<file path="config.mk">
export PLATFORM = asap7
export DESIGN_NAME = fetch_unit_flat
export DESIGN_NICKNAME = d
export VERILOG_FILES = /design/src/rtl/fetch_pkg.sv /design/src/rtl/fetch_if.sv /design/src/rtl/fetch_fifo.sv /design/src/rtl/fetch_unit.sv /design/src/flat_wrapper.sv
export SDC_FILE = /design/constraint.sdc
export NUM_CORES = 1
export LEC_CHECK = 0
export ABC_AREA = 1
export ABC_CLOCK_PERIOD_IN_PS = 410
export BUFFER_PORTS_ARGS = -buffer_cell BUFx2_ASAP7_75t_R
export CAP_MARGIN = 20
export CORE_ASPECT_RATIO = 0.7
export CORE_MARGIN = 1.2
export CORE_UTILIZATION = 55
export CORNER = TC
export CTS_CLUSTER_SIZE = 40
export DETAILED_ROUTE_END_ITERATION = 8
export GPL_ROUTABILITY_DRIVEN = 0
export PLACE_DENSITY = 0.77
export REMOVE_ABC_BUFFERS = 1
export SLEW_MARGIN = 0
export SYNTH_ARGS = -nofsm -noshare
export SYNTH_HDL_FRONTEND = slang
export SYNTH_SLANG_ARGS = --single-unit
</file>
<file path="constraint.sdc">
# times in ps, capacitances in fF
create_clock -name clk -period 410 [get_ports clk]
set_input_delay 82 -clock clk [delete_from_list [all_inputs] [get_ports clk]]
set_output_delay 82 -clock clk [all_outputs]
set_load 10 [all_outputs]
</file>
<file path="src/rtl/fetch_pkg.sv">
// Shared types and constants for the instruction fetch stage.
//   XLEN          address / PC width
//   INSTR_W       instruction word width
//   PC_STEP       byte increment between sequential fetches
//   fetch_entry_t one buffered instruction together with its byte address
package fetch_pkg;
    localparam int XLEN    = 64;
    localparam int INSTR_W = 32;
    localparam int PC_STEP = 4;

    typedef struct packed {
        logic [INSTR_W-1:0] instr;
        logic [XLEN-1:0]    pc;
    } fetch_entry_t;
endpackage

</file>
<file path="src/rtl/fetch_if.sv">
// Bus interfaces of the fetch stage.
//   imem_if : fetch -> instruction memory request channel plus in-order
//             response return. master = fetch unit, slave = memory.
//   dec_if  : fetch -> decode valid/ready channel carrying {instr, pc}.
//             master = fetch unit, slave = decode.
interface imem_if;
    import fetch_pkg::*;
    logic               imem_req_valid;
    logic               imem_req_ready;
    logic [XLEN-1:0]    imem_addr;
    logic               imem_rsp_valid;
    logic [INSTR_W-1:0] imem_rsp_data;

    modport master (output imem_req_valid, imem_addr,
                    input  imem_req_ready, imem_rsp_valid, imem_rsp_data);
    modport slave  (input  imem_req_valid, imem_addr,
                    output imem_req_ready, imem_rsp_valid, imem_rsp_data);
endinterface

interface dec_if;
    import fetch_pkg::*;
    logic               dec_valid;
    logic               dec_ready;
    logic [INSTR_W-1:0] dec_instr;
    logic [XLEN-1:0]    dec_pc;

    modport master (output dec_valid, dec_instr, dec_pc, input dec_ready);
    modport slave  (input  dec_valid, dec_instr, dec_pc, output dec_ready);
endinterface

</file>
<file path="src/rtl/fetch_fifo.sv">
// Small synchronous FIFO with flush, used for the instruction buffer and
// the pc side-queue.
//   clk, rst_n   clock, async active-low reset
//   push/push_data  write one entry
//   pop          drop the head entry
//   flush        empty the FIFO (wins over push/pop)
//   head         current head entry (storage at the read pointer)
//   count/full/empty occupancy
module fetch_fifo #(
    parameter int  DEPTH = 2,
    parameter type T     = logic [7:0],
    localparam int AW    = (DEPTH > 1) ? $clog2(DEPTH) : 1,
    localparam int CW    = $clog2(DEPTH + 1)
) (
    input  logic          clk,
    input  logic          rst_n,
    input  logic          push,
    input  T              push_data,
    input  logic          pop,
    input  logic          flush,
    output T              head,
    output logic [CW-1:0] count,
    output logic          full,
    output logic          empty
);
    T               mem [DEPTH];
    logic [AW-1:0]  rd_ptr, wr_ptr;

    // DEPTH need not be a power of two, so pointers wrap explicitly.
    function automatic logic [AW-1:0] nxt(input logic [AW-1:0] p);
        return (p == AW'(DEPTH - 1)) ? '0 : p + AW'(1);
    endfunction

    assign head  = mem[rd_ptr];
    assign full  = (count == CW'(DEPTH));
    assign empty = (count == '0);

    always_ff @(posedge clk or negedge rst_n) begin
        if (!rst_n) begin
            rd_ptr <= '0;
            wr_ptr <= '0;
            count  <= '0;
            for (int i = 0; i < DEPTH; i++) mem[i] <= '0;
        end else if (flush) begin
            rd_ptr <= '0;
            wr_ptr <= '0;
            count  <= '0;
        end else begin
            if (push) begin
                mem[wr_ptr] <= push_data;
                wr_ptr      <= nxt(wr_ptr);
            end
            if (pop) rd_ptr <= nxt(rd_ptr);
            if (push && !pop)      count <= count + CW'(1);
            else if (pop && !push) count <= count - CW'(1);
        end
    end

    a_no_overflow: assert property (@(posedge clk) disable iff (!rst_n)
        !(push && full && !flush));
    a_no_underflow: assert property (@(posedge clk) disable iff (!rst_n)
        !(pop && empty && !flush));
endmodule

</file>
<file path="src/rtl/fetch_unit.sv">
// Instruction fetch stage. Owns the PC, issues word reads to instruction
// memory under a credit limit of DEPTH (buffered + outstanding), buffers
// in-order responses and hands {instr, pc} to decode. A redirect flushes
// everything and marks in-flight responses to be dropped.
//   clk, reset       clock, async active-low reset
//   imem             request/response channel to instruction memory
//   redirect_valid/redirect_pc  flush and restart fetch
//   dec              valid/ready channel to decode
module fetch_unit
    import fetch_pkg::*;
#(
    parameter logic [XLEN-1:0] PC_RESET = 64'h0,
    parameter int              DEPTH    = 2
) (
    input  logic            clk,
    input  logic            reset,
    imem_if.master          imem,
    input  logic            redirect_valid,
    input  logic [XLEN-1:0] redirect_pc,
    dec_if.master           dec
);
    localparam int             CW      = $clog2(DEPTH + 1);
    localparam int             SW      = CW + 1;
    localparam logic [SW-1:0]  DEPTH_S = SW'(DEPTH);

    logic [XLEN-1:0] pc;
    logic [CW-1:0]   outstanding, drop;
    logic [CW-1:0]   ibuf_count, pcq_count;
    logic            ibuf_full, ibuf_empty, pcq_full, pcq_empty;
    fetch_entry_t    ibuf_head, ibuf_in;
    logic [XLEN-1:0] pcq_head;
    logic            credit_ok, req_fire, rsp_keep, dec_fire;
    logic [CW-1:0]   rsp_dec;

    assign credit_ok = ({1'b0, ibuf_count} + {1'b0, outstanding}) < DEPTH_S;
    assign imem.imem_req_valid = reset && !redirect_valid && credit_ok;
    assign imem.imem_addr      = pc;
    assign req_fire = imem.imem_req_valid && imem.imem_req_ready;
    assign rsp_dec  = CW'(imem.imem_rsp_valid);

    // Responses belonging to requests issued before a redirect are dropped
    // until the drop counter drains; a response in the redirect cycle itself
    // is always discarded.
    assign rsp_keep = imem.imem_rsp_valid && (drop == '0) && !redirect_valid;
    assign ibuf_in  = '{instr: imem.imem_rsp_data, pc: pcq_head};

    assign dec.dec_valid = !ibuf_empty && !redirect_valid;
    assign dec.dec_instr = ibuf_head.instr;
    assign dec.dec_pc    = ibuf_head.pc;
    assign dec_fire      = dec.dec_valid && dec.dec_ready;

    always_ff @(posedge clk or negedge reset) begin
        if (!reset) begin
            pc          <= {PC_RESET[XLEN-1:2], 2'b00};
            outstanding <= '0;
            drop        <= '0;
        end else if (redirect_valid) begin
            pc          <= redirect_pc & ~XLEN'(3);
            outstanding <= outstanding - rsp_dec;
            drop        <= outstanding - rsp_dec;
        end else begin
            if (req_fire) pc <= pc + XLEN'(PC_STEP);
            outstanding <= outstanding + CW'(req_fire) - rsp_dec;
            if (imem.imem_rsp_valid && (drop != '0)) drop <= drop - CW'(1);
        end
    end

    fetch_fifo #(.DEPTH(DEPTH), .T(fetch_entry_t)) u_ibuf (
        .clk       (clk),
        .rst_n     (reset),
        .push      (rsp_keep),
        .push_data (ibuf_in),
        .pop       (dec_fire),
        .flush     (redirect_valid),
        .head      (ibuf_head),
        .count     (ibuf_count),
        .full      (ibuf_full),
        .empty     (ibuf_empty)
    );

    // Holds the address of every non-dropped outstanding request so the
    // returning word can be tagged with its pc.
    fetch_fifo #(.DEPTH(DEPTH), .T(logic [XLEN-1:0])) u_pcq (
        .clk       (clk),
        .rst_n     (reset),
        .push      (req_fire),
        .push_data (pc),
        .pop       (rsp_keep),
        .flush     (redirect_valid),
        .head      (pcq_head),
        .count     (pcq_count),
        .full      (pcq_full),
        .empty     (pcq_empty)
    );

    a_drop_bound: assert property (@(posedge clk) disable iff (!reset)
        (drop <= outstanding) && ({1'b0, outstanding} <= DEPTH_S));
    a_pcq_track: assert property (@(posedge clk) disable iff (!reset)
        (pcq_count <= outstanding) && !(req_fire && pcq_full) && !(rsp_keep && pcq_empty));
    a_full_idle: assert property (@(posedge clk) disable iff (!reset)
        !(ibuf_full && (outstanding != '0)));
endmodule

</file>
<file path="src/flat_wrapper.sv">
// flat-port wrapper written by rule: the top's interface ports become plain ports
module fetch_unit_flat import fetch_pkg::*;
#(
    parameter logic [XLEN-1:0] PC_RESET = 64'h0,
    parameter int              DEPTH    = 2
)
  (clk, reset, redirect_valid, redirect_pc, imem_imem_req_valid, imem_imem_addr, imem_imem_req_ready, imem_imem_rsp_valid, imem_imem_rsp_data, dec_dec_valid, dec_dec_instr, dec_dec_pc, dec_dec_ready);
  imem_if imem_i ();
  dec_if dec_i ();
  input  logic clk;
  input  logic reset;
  input  logic redirect_valid;
  input  logic [XLEN-1:0] redirect_pc;
  output wire logic [$bits(imem_i.imem_req_valid)-1:0] imem_imem_req_valid;
  output wire logic [$bits(imem_i.imem_addr)-1:0] imem_imem_addr;
  input wire logic [$bits(imem_i.imem_req_ready)-1:0] imem_imem_req_ready;
  input wire logic [$bits(imem_i.imem_rsp_valid)-1:0] imem_imem_rsp_valid;
  input wire logic [$bits(imem_i.imem_rsp_data)-1:0] imem_imem_rsp_data;
  output wire logic [$bits(dec_i.dec_valid)-1:0] dec_dec_valid;
  output wire logic [$bits(dec_i.dec_instr)-1:0] dec_dec_instr;
  output wire logic [$bits(dec_i.dec_pc)-1:0] dec_dec_pc;
  input wire logic [$bits(dec_i.dec_ready)-1:0] dec_dec_ready;
  assign imem_imem_req_valid = imem_i.imem_req_valid;
  assign imem_imem_addr = imem_i.imem_addr;
  assign imem_i.imem_req_ready = imem_imem_req_ready;
  assign imem_i.imem_rsp_valid = imem_imem_rsp_valid;
  assign imem_i.imem_rsp_data = imem_imem_rsp_data;
  assign dec_dec_valid = dec_i.dec_valid;
  assign dec_dec_instr = dec_i.dec_instr;
  assign dec_dec_pc = dec_i.dec_pc;
  assign dec_i.dec_ready = dec_dec_ready;
  fetch_unit #(.PC_RESET(PC_RESET), .DEPTH(DEPTH)) u_core (.clk(clk), .reset(reset), .imem(imem_i), .redirect_valid(redirect_valid), .redirect_pc(redirect_pc), .dec(dec_i));
endmodule
</file>
<file path="asap7_excerpts/config.mk">
# From asap7/config.mk (excerpt)
# A value set with ?= is a default, which the design's own settings replace.
export DONT_USE_CELLS          = *x1p*_ASAP7* *xp*_ASAP7*
export DONT_USE_CELLS          += SDF* ICG*
export MIN_ROUTING_LAYER       ?= M2
export MIN_CLK_ROUTING_LAYER   ?= M4
export MAX_ROUTING_LAYER       ?= M7
</file>
<file path="asap7_excerpts/tech.lef">
# From asap7/lef/asap7_tech_1x_201209.lef (excerpt)
LAYER M1
  TYPE ROUTING ;
  DIRECTION VERTICAL ;
  PITCH 0.036 ;
  WIDTH 0.018 ;
END M1
LAYER M2
  TYPE ROUTING ;
  DIRECTION HORIZONTAL ;
  WIDTH 0.018 ;
  PITCH 0.045 0.036 ;
END M2
LAYER M3
  TYPE ROUTING ;
  DIRECTION VERTICAL ;
  PITCH 0.036 ;
  WIDTH 0.018 ;
END M3
LAYER M4
  TYPE ROUTING ;
  DIRECTION HORIZONTAL ;
  PITCH 0.048 ;
  WIDTH 0.024 ;
END M4
LAYER M5
  TYPE ROUTING ;
  DIRECTION VERTICAL ;
  PITCH 0.048 ;
  WIDTH 0.024 ;
END M5
LAYER M6
  TYPE ROUTING ;
  DIRECTION HORIZONTAL ;
  PITCH 0.064 ;
  WIDTH 0.032 ;
END M6
LAYER M7
  TYPE ROUTING ;
  DIRECTION VERTICAL ;
  PITCH 0.064 ;
  WIDTH 0.032 ;
  TYPE ROUTING ;
  DIRECTION VERTICAL ;
END M7
# From asap7/lef/asap7sc7p5t_28_R_1x_220121a.lef (excerpt)
SITE asap7sc7p5t
  CLASS CORE ;
  SIZE 0.054 BY 0.270 ;
END asap7sc7p5t
</file>
<file path="asap7_excerpts/setRC.tcl">
# From asap7/setRC.tcl (excerpt)
# kohm/um and fF/um, for estimates until the routed wires are extracted.
set_layer_rc -layer M2 -resistance 4.62311E-02 -capacitance 1.84542E-01
set_layer_rc -layer M3 -resistance 3.63251E-02 -capacitance 1.53955E-01
set_layer_rc -layer M4 -resistance 2.03083E-02 -capacitance 1.89434E-01
set_layer_rc -layer M5 -resistance 1.93005E-02 -capacitance 1.71593E-01
set_layer_rc -layer M6 -resistance 1.18619E-02 -capacitance 1.76146E-01
set_layer_rc -layer M7 -resistance 1.25311E-02 -capacitance 1.47030E-01
set_wire_rc -signal -resistance 3.23151E-02 -capacitance 1.73323E-01
set_wire_rc -clock -resistance 5.13971E-02 -capacitance 1.44549E-01
</file>
<file path="asap7_excerpts/cells.lib">
/* Parts of the Liberty data used for synthesis and timing (excerpt, values as in the source). It
   holds, for a selection of cell families, the type with the most total area after synthesis of the
   first run. It also covers part of the worst setup path after layout of the first run. Some of
   that path's arcs have their delay table, in full. Of an arc's conditions, only those that set its
   delay on the path are kept. The other tables are samples, cut to their first index points. Units
   and nominal conditions, the same in each file, are given once. Everything else is left out. */
/* asap7/lib/NLDM/asap7sc7p5t_AO_RVT_TT_nldm_211120.lib.gz */
library (asap7sc7p5t_AO_RVT_TT_nldm_211120) {
  delay_model : table_lookup;
  capacitive_load_unit (1,ff);
  leakage_power_unit : "1pW";
  time_unit : "1ps";
  voltage_unit : "1V";
  nom_temperature : 25;
  nom_voltage : 0.7;
  operating_conditions (PVT_0P7V_25C) {
    process : 1;
    temperature : 25;
    voltage : 0.7;
  }
  lu_table_template (delay_template_7x7_x1) {
    variable_1 : input_net_transition;
    variable_2 : total_output_net_capacitance;
  }
  cell (AO21x1_ASAP7_75t_R) {
    area : 0.08748;
    leakage_power () {
      value : 121.333;
    }
    pin (Y) {
      direction : output;
      function : "(A1 * A2) + (B)";
      max_capacitance : 46.08;
      timing () {
        related_pin : "B";
        timing_sense : positive_unate;
        timing_type : combinational;
        when : "(!A1 * A2)";
        cell_fall (delay_template_7x7_x1) {
          index_1 ("5, 10, 20, 40, 80, 160, 320");
          index_2 ("0.72, 1.44, 2.88, 5.76, 11.52, 23.04, 46.08");
          values ( \
            "20.81, 23.8612, 29.1279, 38.7999, 57.5879, 94.9455, 169.559", \
            "22.0584, 25.1099, 30.3734, 40.0511, 58.8442, 96.2096, 170.819", \
            "24.6174, 27.6486, 32.9208, 42.6057, 61.4042, 98.7667, 173.379", \
            "28.9417, 32.0751, 37.433, 47.1668, 65.987, 103.329, 177.942", \
            "35.149, 38.4277, 43.9538, 53.8348, 72.8262, 110.203, 184.794", \
            "44.1108, 47.6239, 53.3742, 63.4855, 82.4563, 120.003, 194.66", \
            "57.3373, 61.3034, 67.5283, 77.9373, 96.9572, 134.506, 209.271" \
          );
        }
      }
    }
    pin (A1) {
      direction : input;
      capacitance : 0.556025;
      rise_capacitance : 0.556025;
      fall_capacitance : 0.547479;
    }
    pin (A2) {
      direction : input;
      capacitance : 0.57002;
      rise_capacitance : 0.57002;
      fall_capacitance : 0.56961;
    }
    pin (B) {
      direction : input;
      capacitance : 0.570737;
      rise_capacitance : 0.56451;
      fall_capacitance : 0.570737;
    }
  }
}
/* asap7/lib/NLDM/asap7sc7p5t_INVBUF_RVT_TT_nldm_220122.lib.gz */
library (asap7sc7p5t_INVBUF_RVT_TT_nldm_211120) {
  lu_table_template (delay_template_7x7_x1) {
    variable_1 : input_net_transition;
    variable_2 : total_output_net_capacitance;
  }
  cell (BUFx16f_ASAP7_75t_R) {
    area : 0.32076;
    pin (Y) {
      direction : output;
      function : "A";
      max_capacitance : 737.28;
      timing () {
        related_pin : "A";
        timing_sense : positive_unate;
        timing_type : combinational;
        cell_rise (delay_template_7x7_x1) {
          index_1 ("5, 10, 20, 40, 80, 160, 320");
          index_2 ("11.52, 23.04, 46.08, 92.16, 184.32, 368.64, 737.28");
          values ( \
            "19.1772, 22.9693, 29.707, 42.4928, 67.6744, 117.893, 218.222", \
            "20.9114, 24.624, 31.5039, 44.159, 69.3558, 119.726, 219.897", \
            "24.3386, 28.1273, 34.8729, 47.6477, 72.843, 123.064, 223.385", \
            "30.0609, 33.8714, 40.6627, 53.4562, 78.6306, 128.842, 229.17", \
            "37.9194, 41.8929, 48.7512, 61.5961, 86.8282, 137.048, 237.35", \
            "48.2994, 52.5262, 59.6076, 72.4361, 97.6291, 147.914, 248.26", \
            "62.1226, 66.9361, 74.4148, 87.382, 112.536, 162.591, 263" \
          );
        }
      }
    }
    pin (A) {
      direction : input;
      capacitance : 2.34187;
      rise_capacitance : 2.34154;
      fall_capacitance : 2.34187;
    }
  }
}
/* asap7/lib/NLDM/asap7sc7p5t_SEQ_RVT_TT_nldm_220123.lib */
library (asap7sc7p5t_SEQ_RVT_TT_nldm_220123) {
  lu_table_template (delay_template_7x7) {
    variable_1 : input_net_transition;
    variable_2 : total_output_net_capacitance;
  }
  power_lut_template (passive_power_template_7x1) {
    variable_1 : input_transition_time;
  }
  cell (DFFASRHQNx1_ASAP7_75t_R) {
    area : 0.37908;
    leakage_power () {
      value : 288.555;
    }
    pin (QN) {
      direction : output;
      function : "IQN";
      max_capacitance : 46.08;
      timing () {
        related_pin : "CLK";
        timing_sense : non_unate;
        timing_type : rising_edge;
        cell_rise (delay_template_7x7) {
          index_1 ("5, 10, 20, 40, 80, 160, 320");
          index_2 ("0.72, 1.44, 2.88, 5.76, 11.52, 23.04, 46.08");
          values ( \
            "51.286, 56.4726, 65.0016, 79.1087, 103.387, 149.391, 240.437", \
            "53.0107, 58.1956, 66.7304, 80.8384, 105.117, 151.12, 242.151", \
            "56.3661, 61.5683, 70.0939, 84.197, 108.496, 154.343, 245.679", \
            "61.9452, 67.1315, 75.668, 89.7751, 114.05, 160.054, 251.087", \
            "69.8395, 75.034, 83.5705, 97.6775, 121.97, 167.944, 259.157", \
            "80.5917, 85.7686, 94.3048, 108.414, 132.658, 178.637, 269.669", \
            "94.6007, 99.7828, 108.309, 122.414, 146.703, 192.672, 283.54" \
          );
        }
      }
    }
    pin (CLK) {
      direction : input;
      capacitance : 0.462899;
      rise_capacitance : 0.462899;
      fall_capacitance : 0.461096;
      internal_power () {
        when : "(!D * !RESETN * !SETN * !QN)";
        rise_power (passive_power_template_7x1) {
          index_1 ("5, 10, 20");
          values ( \
            "0.267014, 0.264108, 0.259228" \
          );
        }
      }
    }
    pin (D) {
      direction : input;
      capacitance : 0.561679;
      rise_capacitance : 0.561679;
      fall_capacitance : 0.558755;
    }
    pin (RESETN) {
      direction : input;
      capacitance : 0.73979;
      rise_capacitance : 0.73979;
      fall_capacitance : 0.737324;
    }
    pin (SETN) {
      direction : input;
      capacitance : 1.07945;
      rise_capacitance : 1.07724;
      fall_capacitance : 1.07945;
    }
    ff (IQN,IQNN) {
      clear : "!SETN";
      clocked_on : "CLK";
      next_state : "!D";
      preset : "!RESETN";
    }
  }
}
/* asap7/lib/NLDM/asap7sc7p5t_SIMPLE_RVT_TT_nldm_211120.lib.gz */
library (asap7sc7p5t_SIMPLE_RVT_TT_nldm_211120) {
  cell (AND2x2_ASAP7_75t_R) {
    area : 0.08748;
    leakage_power () {
      value : 149.786;
    }
    pin (Y) {
      direction : output;
      function : "(A * B)";
      max_capacitance : 92.16;
    }
    pin (A) {
      direction : input;
      capacitance : 0.483326;
      rise_capacitance : 0.483326;
      fall_capacitance : 0.470103;
    }
    pin (B) {
      direction : input;
      capacitance : 0.526322;
      rise_capacitance : 0.526025;
      fall_capacitance : 0.526322;
    }
  }
  cell (NOR2x1_ASAP7_75t_R) {
    area : 0.08748;
    leakage_power () {
      value : 82.0628;
    }
    pin (Y) {
      direction : output;
      function : "(!A * !B)";
      max_capacitance : 46.08;
    }
    pin (A) {
      direction : input;
      capacitance : 1.00136;
      rise_capacitance : 0.963743;
      fall_capacitance : 1.00136;
    }
    pin (B) {
      direction : input;
      capacitance : 1.01718;
      rise_capacitance : 1.01718;
      fall_capacitance : 1.01471;
    }
  }
}
</file>
# Word-level counts from Yosys, hierarchy flattened
# Cells that the tools add are included.
[word_totals] register_bits=394 word_cells=96 input_bits=102 out_inout_bits=162
[op_classes] bitwise=5 order_cmp=7 muxes=32 addsub=12 reduce_logical=26
[ops] operator="$mux 64" n=6
[ops] operator="$mux 96" n=4
[ops] operator="$bwmux 192" n=1
[ops] operator="$bwmux 128" n=1
[ops] operator="$demux 96 s1" n=1
[ops] operator="$add 64x3->64 const B" n=1
[ops] operator="$demux 64 s1" n=1
[ops] operator="$logic_and 1x1->1" n=12
[ops] operator="$mux 1" n=12
[ops] operator="$mux 2" n=6
[ops] operator="$reduce_bool 2->1" n=5
[ops] operator="$ge 2x2->1 const B" n=4
[ops] operator="$not 1->2" n=4
[ops] operator="$add 1x1->1 const B" n=4
[ops] operator="$logic_not 1->1" n=4
[ops] operator="$logic_not 2->1" n=2
[ops] operator="$lt 2x1->1 const B" n=2
[ops] operator="$reduce_and 2->1" n=2
[ops] operator="$sub 2x1->2" n=2
[ops] operator="$sub 2x1->2 const B" n=2
[ops] operator="$add 2x2->3" n=1
[ops] operator="$lt 3x2->1 const B" n=1
[ops] operator="$reduce_bool 3->1" n=1
[ops] operator="$add 2x1->2" n=1
[ops] operator="2 further kinds" n=2

# Logic depth before layout (Yosys ltp)
# Gate-level depths: netlist of the first run.
[depth] ltp_word=8 mapped_depth=9 depth_no_buf=8

# Modules after synthesis
# Synthesis of the first run repeated with hierarchy kept, for this count alone.
[unflattened] cells_unflattened=2133 area_unflattened_um2=329.114
[by_module_without_submodules] mod="fetch_fifo (u_core.u_ibuf)" instances=1 area_each_um2=143.219 seq_area_each_um2=74.300 cells_per_inst=865
[by_module_without_submodules] mod="fetch_fifo (u_core.u_pcq)" instances=1 area_each_um2=100.719 seq_area_each_um2=50.039 cells_per_inst=588
[by_module_without_submodules] mod="fetch_unit" instances=1 area_each_um2=85.176 seq_area_each_um2=25.019 cells_per_inst=680

# Least setup slack after synthesis of the first run
# OpenSTA, ideal clock, no wires.
[synth_timing] path_kind="input-to-reg" start="input port redirect_valid" end="register u_core.pc[21], in the netlist u_core.imem.imem_addr[21]" arrival_ps=292.5 t_required_ps=381.7 path_slack_ps=89.2 n_path_buf=3 path_stages=7 setup_time_ps=28.3 path_cell_list="INVx2 -> AND4x1 -> BUFx3 -> NAND2x2 -> BUFx2 -> BUFx2 -> OAI21x1"
[synth_between] elab_chain_len=5 elab_cells_between_ends=6 classes_between="1 x mux; 5 x reduce/logical"
[synth_rtl] element="start: declaration" line_no="flat_wrapper.sv:12" source="input logic redirect_valid;"
[synth_rtl] element="$logic_not 1->1" line_no="fetch_unit.sv:36" source="assign imem.imem_req_valid = reset && !redirect_valid && credit_ok;"
[synth_rtl] element="$logic_and 1x1->1 (2 in a row)" line_no="fetch_unit.sv:36"
[synth_rtl] element="via imem_imem_req_valid" line_no="flat_wrapper.sv:14" source="output wire logic [$bits(imem_i.imem_req_valid)-1:0] imem_imem_req_valid;"
[synth_rtl] element="$logic_and 1x1->1" line_no="fetch_unit.sv:38" source="assign req_fire = imem.imem_req_valid && imem.imem_req_ready;"
[synth_rtl] element="$reduce_bool 2->1 (no line)"
[synth_rtl] element="end signal: assignment" line_no="fetch_unit.sv:54" source="pc <= {PC_RESET[XLEN-1:2], 2'b00};"
[synth_rtl] element="end signal: assignment" line_no="fetch_unit.sv:58" source="pc <= redirect_pc & ~XLEN'(3);"
[synth_rtl] element="end signal: assignment" line_no="fetch_unit.sv:62" source="if (req_fire) pc <= pc + XLEN'(PC_STEP);"
[synth_rtl] element="end: declaration" line_no="fetch_unit.sv:26" source="logic [XLEN-1:0] pc;"
# The timed path passes the listed nets, and every way through them passes these cells.
# A chain may end at the register's enable or synchronous reset.

# Final worst setup path of the first run
[layout_timing] start="register u_core.u_ibuf.rd_ptr" end="output port dec_dec_instr[28]"
[layout_between] elab_chain_len=4
[layout_rtl] element="start: declaration" line_no="fetch_fifo.sv:27" source="logic [AW-1:0] rd_ptr, wr_ptr;"
[layout_rtl] element="start signal: assignment" line_no="fetch_fifo.sv:53" source="if (pop) rd_ptr <= nxt(rd_ptr);"
[layout_rtl] element="$not 1->2 (not written as such)" line_no="fetch_fifo.sv:34" source="assign head = mem[rd_ptr];"
[layout_rtl] element="$mux 96 (not written as such) (3 in a row)" line_no="fetch_fifo.sv:34"
[layout_rtl] element="end: declaration" line_no="flat_wrapper.sv:20" source="output wire logic [$bits(dec_i.dec_instr)-1:0] dec_dec_instr;"
# No other way between the ends. The select of a mux whose other input is x is not followed.

# The excerpt's cells in the synthesized netlist of the first run
[synth_cells_by_type] cell_type="DFFASRHQNx1" n=384 area_um2=145.567
[synth_cells_by_type] cell_type="NOR2x1" n=546 area_um2=47.764
[synth_cells_by_type] cell_type="AO21x1" n=425 area_um2=37.179
[synth_cells_by_type] cell_type="AND2x2" n=162 area_um2=14.172
[synth_cells_by_type] cell_type="other types (24)" n=689 area_um2=61.119
[synth_cells_by_type] cell_type="all cells" n=2206 area_um2=305.801

# Slew, load and delay along the final worst setup path of the first run
# With extracted wires. A load is pins plus wire; the timer also models wire resistance, so a delay can differ from the table's value at that load.
[layout_launch] path_kind="reg-to-output" launch_clk_at_ps=91.9
[layout_arcs] cell_type="DFFASRHQNx1" arc="CLK->QN" edges="rise->rise" wire_delay_in_ps=0.0 in_slew_ps=16.8 fanout=2 load_fF=1.37 arc_delay_ps=59.9
[layout_arcs] cell_type="BUFx3" arc="A->Y" edges="rise->rise" wire_delay_in_ps=0.1 in_slew_ps=25.5 fanout=3 load_fF=5.19 arc_delay_ps=27.1
[layout_arcs] cell_type="BUFx16f" arc="A->Y" edges="rise->rise" wire_delay_in_ps=1.2 in_slew_ps=20.8 fanout=56 load_fF=52.68 arc_delay_ps=24.1
[layout_arcs] cell_type="NOR2x1" arc="A->Y" edges="rise->fall" wire_delay_in_ps=52.0 in_slew_ps=164.7 fanout=1 load_fF=0.64 arc_delay_ps=32.7
[layout_arcs] cell_type="AO21x1" arc="B->Y" edges="fall->fall" wire_delay_in_ps=0.0 in_slew_ps=34.3 fanout=1 load_fF=0.60 arc_delay_ps=27.2
[layout_arcs] cell_type="BUFx2" arc="A->Y" edges="fall->fall" wire_delay_in_ps=0.0 in_slew_ps=12.9 fanout=1 load_fF=10.66 arc_delay_ps=36.5
[layout_capture] arrival_ps=354.8 t_required_ps=328.0 path_slack_ps=-26.8

==> metrics.md, run 1 <==
| Metric | Value |
|---|---|
| Overall track demand over capacity in global routing | `11.9%` |
| Setup TNS | `-378 ps` |
| Share of power burned in combinational logic | `50.1%` |
| Layout Nets | `2905` |
| Number of cells on the worst hold path | `2` |
| Fraction of synthesized cell area in xor and xnor cells | `1.21%` |
| Violations in the final reports | `setup timing` |
| Die footprint | `677 um^2` |
| Most common cell after layout, fill and taps aside | `NOR2x1_ASAP7_75t_R` |
| Summed area of non-filler cells in the final layout | `356 um^2` |
| Number of remaining DRC errors | `0` |
| Total count of max-transition violations in the final report | `0` |
| Post-synthesis compound-gate area fraction | `20.6%` |
| Placeable Area | `547 um^2` |
| Number of CTS-inserted buffers | `21` |
| Cell depth of the worst flop-to-flop path | `5` |
| Routed wirelength normalized by instance count | `2.27 um` |
| Layout cell share with drive strength beyond 1 | `19.6%` |
| Int Pwr | `3360 uW` |
| Length of routed wiring on M2 | `2470 um` |
| Total wire length after detailed routing | `6810 um` |
| First drt pass iteration count | `4` |
| Instance area after placement | `343 um^2` |
| Crit path kind | `flop to output pin` |
| Final period demand of the worst path | `437 ps` |
| Pin count of the biggest net entering global routing | `162` |
| Top library cells by usage in the layout, fill and taps aside | `NOR2x1_ASAP7_75t_R, AO21x1_ASAP7_75t_R, DFFASRHQNx1_ASAP7_75t_R, TIEHIx1_ASAP7_75t_R, BUFx2_ASAP7_75t_R` |
| Library cell occupying the most area in the post-synthesis netlist | `DFFASRHQNx1_ASAP7_75t_R` |
| Instance count on the critical path | `5` |
| Worst path cell trace | `BUFx3 -> BUFx16f -> NOR2x1 -> AO21x1 -> BUFx2` |
| Maximum clock path buffer count | `3` |
| Vias per std cell | `7.08` |
| Combinational family with the most area after synthesis | `simple AND/OR/NAND/NOR gates` |
| Number of maximum-capacitance constraint violations | `0` |
| Tightest Hold Check Type | `input port to flop` |
| Filler cells | `2978` |
| Overflow left after global routing | `0` |
| CTS root buf | `BUFx8_ASAP7_75t_R` |
| Portion of the post-synthesis area used by sequential elements | `47.6%` |
| Number of vias after detailed routing | `21200` |
| Cell family contributing the most delay on the critical path | `buffers and inverters` |
| Crit-path max cell delay | `60 ps` |
| Layout overhead on the synthesized area | `16.4%` |
| Worst IR Drop VDD | `0.00613 V` |
| Area share of and/or/nand/nor cells after synthesis | `24.7%` |
| Biggest area contributors in the synthesized netlist | `DFFASRHQNx1_ASAP7_75t_R, NOR2x1_ASAP7_75t_R, AO21x1_ASAP7_75t_R, AOI21x1_ASAP7_75t_R, AND2x2_ASAP7_75t_R` |
| Wire length of the first global-routing pass | `10500 um` |
| Type of origin of the critical path | `flop` |
| Vias in the first global route | `19400` |
| Worst EP required | `328 ps` |
| Slowest cell on the critical path | `DFFASRHQNx1_ASAP7_75t_R` |
| FF-to-FF Start | `u_core.u_pcq.rd_ptr` |
| Fraction of the cycle the final worst path needs | `107%` |
| Remaining number of nets flagged by the antenna check after routing | `0` |
| Cell row count | `72` |
| Depth of the CTS H-tree | `1` |
| Fraction of the mapped netlist area in adder cells | `0%` |
| Clock insertion delay at the later pin of the skew report | `94 ps` |
| Final setup margin | `-26.8 ps` |
| Netlist area before placement | `306 um^2` |
| Number of I/O port buffers | `257` |
| Iteration-0 DRC Markers | `645` |
| Clock slew seen by the registers of the worst setup and hold paths | `23 ps` |
| Detailed-routed wire length on M3 | `3210 um` |
| Yosys warns | `1` |
| Count of endpoints failing hold in the final timing report | `0` |
| Average footprint of a synthesized cell | `0.139 um^2` |
| Share of Yosys cell area claimed by the top area cell type | `47.6%` |
| Count of different cell masters after synthesis | `28` |
| Switching power as a share of total power | `42.7%` |
| Number of antenna cells inserted | `0` |
| Capture point of the worst reg-to-reg path | `u_core.u_ibuf.mem[146]` |
| Critical path startpoint | `u_core.u_ibuf.rd_ptr` |
| Power density over the cells | `16500 nW/um^2` |
| Syn Inst Count | `2206` |
| Final Setup Violations | `26` |
| Largest fanout on the critical path | `56` |
| Clk pwr share | `13.1%` |
| Net load switching power | `2500 uW` |
| Slew at the pin with the worst max-slew slack | `298 ps` |
| Horizontal extent of the die | `30.6 um` |
| I/O pin cnt | `264` |
| Largest clock skew in the final design | `10.1 ps` |
| HPWL after detailed placement | `4950 um` |
| Total buffers and inverters traversed by the critical path | `3` |
| Detailed-routed wire length on M4 | `909 um` |
| Floorplan die height | `22.1 um` |
| Endpoint arrival time on the critical path | `355 ps` |
| Reg-to-reg slack, setup | `56 ps` |
| Static power due to leakage | `0.237 uW` |
| Post-synthesis register bit count | `384` |
| Crit path capture type | `output pin` |
| Peak clock frequency supported by timing | `2290 MHz` |
| Status | `finished with violations` |
| Tightest slew margin relative to the limit | `6.78%` |
| Worst setup path endpoint | `dec_dec_instr[28]` |
| Sinks on Clock Net | `384` |
| Setup repair after global routing missed its margin | `true` |
| Initial cell density of the core | `55.9%` |
| CTS tree | `done` |
| Sequential cell fraction of total power | `36.8%` |
## stage by stage
stage	power [uW]	setup slack (ps)	util [%]	cells	hold slack, ps
finish	5850	-26.8	65.1	2996	8.04
global route	6040	-32.9	65.1	2996	3.11
CTS	5720	-7.20	64.2	2991	5.30
detailed placement	4950	44.5	62.6	2952	67.7
global placement	4910	47.5	62.6	2952	66.4
floorplan	4550	-708	-	2464	60.8
## how the worst min path moves through the flow
stage | start | endpoint | slack [ps]
floorplan | reset | u_core.drop[0] | 61
global placement | u_core.u_ibuf.count[0] | u_core.u_ibuf.count[0] | 66
detailed placement | u_core.u_ibuf.count[0] | u_core.u_ibuf.count[0] | 68
CTS | imem_imem_rsp_data[19] | u_core.u_ibuf.mem[179] | 5
global route | imem_imem_rsp_data[11] | u_core.u_ibuf.mem[75] | 3
finish | imem_imem_rsp_data[26] | u_core.u_ibuf.mem[186] | 8
## cell type report
type	count	area (um^2)	share of cell area (%)
clock buffers	28	7.30	2.05
clock inverters	7	0.598	0.168
inverters	174	7.71	2.17
multi-input cells	1518	143	40.2
flip-flops and latches	384	146	40.9
well taps	181	5.28	1.48
tie cells	388	17.0	4.77
repair buffers	316	29.4	8.26
## registers in the layout (all words and copies together), names as in the netlist
name	flops
u_core.u_pcq.mem	124
u_core.u_ibuf.mem	188
u_core.imem.imem_addr	62
u_core.u_pcq.wr_ptr	1
u_core.drop	2
u_core.u_ibuf.rd_ptr	1
u_core.u_ibuf.count	2
u_core.u_ibuf.wr_ptr	1
u_core.u_pcq.rd_ptr	1
u_core.outstanding	2
## cells by family (layout without fill, tap and decap cells)
logic type,count (synthesis),after routing
AOI/OAI and AO/OA,645,645
and+or+nand+nor,850,850
other,2,388
xor gates and xnor gates,23,23
buffers and inverters,302,525
DFF,384,384
## power by group through the flow
stage	Combinational (uW)	Clock (uW)	Sequential [uW]
final	2930	767	2150
after global routing	3050	805	2180
after CTS	2800	772	2150
after detailed placement	2770	0	2170
after global placement	2750	0	2160
after floorplan	2370	0	2180
## timing repair
item,4_1_cts,5_1_grt
resized for setup,12,122
hold buffers,2,0
gates cloned,0,1
setup buffers,2,2
pin swaps,0,8
endpoints found under the setup margin,89,78
hold endpoints to repair,6,0
## Yosys cell counts
master                     n
AND2x2_ASAP7_75t_R       162
AND3x1_ASAP7_75t_R         9
AND4x1_ASAP7_75t_R         1
AO21x1_ASAP7_75t_R       425
AOI21x1_ASAP7_75t_R      123
AOI22x1_ASAP7_75t_R        1
BUFx2_ASAP7_75t_R         86
BUFx3_ASAP7_75t_R         29
BUFx4f_ASAP7_75t_R         5
BUFx6f_ASAP7_75t_R         8
DFFASRHQNx1_ASAP7_75t_R  384
INVx1_ASAP7_75t_R        172
INVx2_ASAP7_75t_R          2
NAND2x1_ASAP7_75t_R      112
NAND2x2_ASAP7_75t_R        2
NAND3x1_ASAP7_75t_R        6
NOR2x1_ASAP7_75t_R       546
NOR2x2_ASAP7_75t_R         3
NOR3x1_ASAP7_75t_R         4
OA21x2_ASAP7_75t_R         6
OAI21x1_ASAP7_75t_R       87
OAI22x1_ASAP7_75t_R        3
OR2x2_ASAP7_75t_R          1
OR3x1_ASAP7_75t_R          4
TIEHIx1_ASAP7_75t_R        1
TIELOx1_ASAP7_75t_R        1
XNOR2x2_ASAP7_75t_R        1
XOR2x2_ASAP7_75t_R        22
## metal layers
| layer | share of wire [%] | GRT usage (%) |
|---|---|---|
| M2 | 36 | 30.2 |
| M3 | 47 | 23.5 |
| M4 | 13 | 2.92 |
| M5 | 3.2 | 2.07 |
| M6 | 0 | 0 |
| M7 | 0 | 0 |
(Power assumes the default switching activity.)
==> run 2: changes to the inputs <==
Settings changed: BUFFER_PORTS_ARGS -buffer_cell BUFx2_ASAP7_75t_R to -buffer_cell BUFx4_ASAP7_75t_R.
==> run 2 against run 1 <==
The run now ends clean. Core utilization increased by 1.9 points. Worst hold slack improved by 8.8 ps. Sequential share of layout area decreased by 1.2 points. Clock power is 3.8% higher. Via count grew 1.5%. Combinational power increased by 6%. Critical path depth increased by 3. Clock-buffer cell count grew 4. Total power grew 3.5%. Critical endpoint is now u_core.u_pcq.mem[102]. Largest cell class unchanged.
==> metrics.md, run 2 (synthesis gave the netlist of run 1 again) <==
| Metric | Value |
|---|---|
| Slew at the pin with the worst max-slew slack | `271 ps` |
| Worst EP required | `493 ps` |
| Vias in the first global route | `19300` |
| Depth of the CTS H-tree | `1` |
| Crit-path max cell delay | `74 ps` |
| Number of CTS-inserted buffers | `21` |
| Placeable Area | `547 um^2` |
| M3 routing resource usage after global routing | `23.7%` |
| Flip-flop count of the largest register after layout | `188` |
| Static power due to leakage | `0.254 uW` |
| Switching power as a share of total power | `41.6%` |
| Final-layout worst hold slack | `16.9 ps` |
| Number of maximum-capacitance constraint violations | `0` |
| Final setup margin | `2.34 ps` |
| Pin count of the biggest net entering global routing | `147` |
| Overall track demand over capacity in global routing | `12.1%` |
| Cell row count | `72` |
| Launch point of the worst hold path | `redirect_pc[9]` |
| Placed cells | `2957` |
| GR M4 Demand/Resource | `2.94%` |
| Layout overhead on the synthesized area | `19.7%` |
| Slowest cell on the critical path | `DFFASRHQNx1_ASAP7_75t_R` |
| HPWL after detailed placement | `4970 um` |
| Peak clock frequency supported by timing | `2450 MHz` |
| Endpoint arrival time on the critical path | `491 ps` |
| Most Frequent Cell on Critical Path | `BUFx6f_ASAP7_75t_R` |
| Number of I/O port buffers | `257` |
| Layout Nets | `2925` |
| Routed wirelength normalized by instance count | `2.28 um` |
| Clock insertion delay at the later pin of the skew report | `93 ps` |
| Top library cells by usage in the layout, fill and taps aside | `NOR2x1_ASAP7_75t_R, AO21x1_ASAP7_75t_R, DFFASRHQNx1_ASAP7_75t_R, TIEHIx1_ASAP7_75t_R, BUFx4_ASAP7_75t_R` |
| Cell depth of the worst flop-to-flop path | `8` |
| Total count of max-transition violations in the final report | `0` |
| Status | `completed` |
| CTS root buf | `BUFx8_ASAP7_75t_R` |
| Setup repair after global routing missed its margin | `true` |
| Fin util | `66.9%` |
| Cell family contributing the most delay on the critical path | `simple AND/OR/NAND/NOR gates` |
| Non-filler instance count after layout | `3017` |
| Layer carrying the most global-route usage | `M2` |
| I/O pin cnt | `264` |
| Sequential cell fraction of total power | `35.5%` |
| Number of antenna cells inserted | `0` |
| Critical path startpoint | `u_core.u_ibuf.count[0]` |
| M2 routing resource usage after global routing | `31.1%` |
| Share of power burned in combinational logic | `51.4%` |
| Vias per std cell | `7.13` |
| Largest fanout on the critical path | `73` |
| Maximum clock path buffer count | `3` |
| Total wire length after detailed routing | `6890 um` |
| Minimum setup slack after placement | `12.0 ps` |
| Overflow left after global routing | `0` |
| Layout cell share with drive strength beyond 1 | `20.2%` |
| Initial cell density of the core | `55.9%` |
| Count of endpoints failing hold in the final timing report | `0` |
| Top reg by flops | `u_core.u_ibuf.mem` |
| Iteration-0 DRC Markers | `622` |
| Number of remaining DRC errors | `0` |
| Final Setup Violations | `0` |
| Final period demand of the worst path | `408 ps` |
| Number of vias after detailed routing | `21500` |
| CTS tree | `done` |
| Total buffers and inverters traversed by the critical path | `2` |
| Largest clock skew in the final design | `11.5 ps` |
| Tightest slew margin relative to the limit | `15.3%` |
| Number of cells on the worst hold path | `3` |
| Int Pwr | `3540 uW` |
| Floorplan die height | `22.1 um` |
| Most common cell after layout, fill and taps aside | `NOR2x1_ASAP7_75t_R` |
| Clock slew seen by the registers of the worst setup and hold paths | `19 ps` |
| Remaining number of nets flagged by the antenna check after routing | `0` |
| FF-to-FF Start | `u_core.u_ibuf.count[0]` |
| Crit path kind | `flop to flop` |
| Horizontal extent of the die | `30.6 um` |
| Worst path cell trace | `OR2x2 -> AND4x1 -> NAND2x2 -> BUFx6f -> NOR2x2 -> BUFx6f -> NOR2x1 -> AO21x1` |
| Power density over the cells | `16500 nW/um^2` |
| Wire length of the first global-routing pass | `10600 um` |
| Type of origin of the critical path | `flop` |
| Worst IR Drop VDD | `0.00605 V` |
| Sinks on Clock Net | `384` |
| Clk pwr share | `13.1%` |
| Tightest Hold Check Type | `input port to flop` |
| First drt pass iteration count | `4` |
| Crit path capture type | `flop` |
| Fraction of the cycle the final worst path needs | `99.4%` |
| Net load switching power | `2520 uW` |
| Die footprint | `677 um^2` |
| Instance count on the critical path | `8` |
## run 2: per-layer routing
layer,routed length [um],up-vias
M1,-,7845
M2,2530,12000
M3,3260,1513
M4,899,207
M5,200,2
M6,2,0
M7,0,-
## run 2: cell type report
class / instances / area (um^2)
repair buffers: 336 / 39.8
clock buffers: 32 / 8.06
multi-input cells: 1518 / 142
well taps: 181 / 5.28
clock inverters: 4 / 0.408
inverters: 174 / 7.71
fillers: 2792 / 181
tie cells: 388 / 17.0
flip-flops and latches: 384 / 146
## run 2: worst paths after layout
check	end	slack [ps]
setup reg to reg	u_core.u_pcq.mem[102]	2
hold reg to reg	u_core.imem.imem_addr[4]	66
setup / recovery	u_core.u_pcq.mem[102]	2
max in group asynchronous	u_core.u_pcq.mem[121]	177
hold / removal	u_core.imem.imem_addr[9]	17
min in group asynchronous	u_core.u_pcq.mem[35]	19
## run 2: per-stage QoR
step	cell area [um^2]	power (uW)	setup TNS (ps)
floorplan	312	4550	-168908
finish	366	6060	0
global placement	350	5060	0
detailed placement	350	5100	0
global route	366	6240	-83.1
CTS	361	5940	-3.35
## run 2: worst register-to-register path, stage by stage (launching register included)
cell and delay, ps:
DFFASRHQNx1_ASAP7_75t_R 74, OR2x2_ASAP7_75t_R 28, AND4x1_ASAP7_75t_R 41, NAND2x2_ASAP7_75t_R 24
BUFx6f_ASAP7_75t_R 30, NOR2x2_ASAP7_75t_R 20, BUFx6f_ASAP7_75t_R 34, NOR2x1_ASAP7_75t_R 117
AO21x1_ASAP7_75t_R 29
## run 2: power by group through the flow
stage / logic (uW) / registers, uW / clock network [uW]
final: 3110 / 2150 / 796
after global routing: 3230 / 2180 / 835
after CTS: 2990 / 2150 / 801
after detailed placement: 2920 / 2170 / 0
after global placement: 2900 / 2160 / 0
after floorplan: 2370 / 2180 / 0
## run 2: what timing repair did
action | 4_1_cts | 5_1_grt
gates resized for setup | 64 | 106
setup buffers | 5 | 9
pin swaps | 9 | 4
hold endpoints to repair | 11 | 7
gates cloned | 2 | 6
hold buffers | 2 | 1
endpoints found under the setup margin | 90 | 88
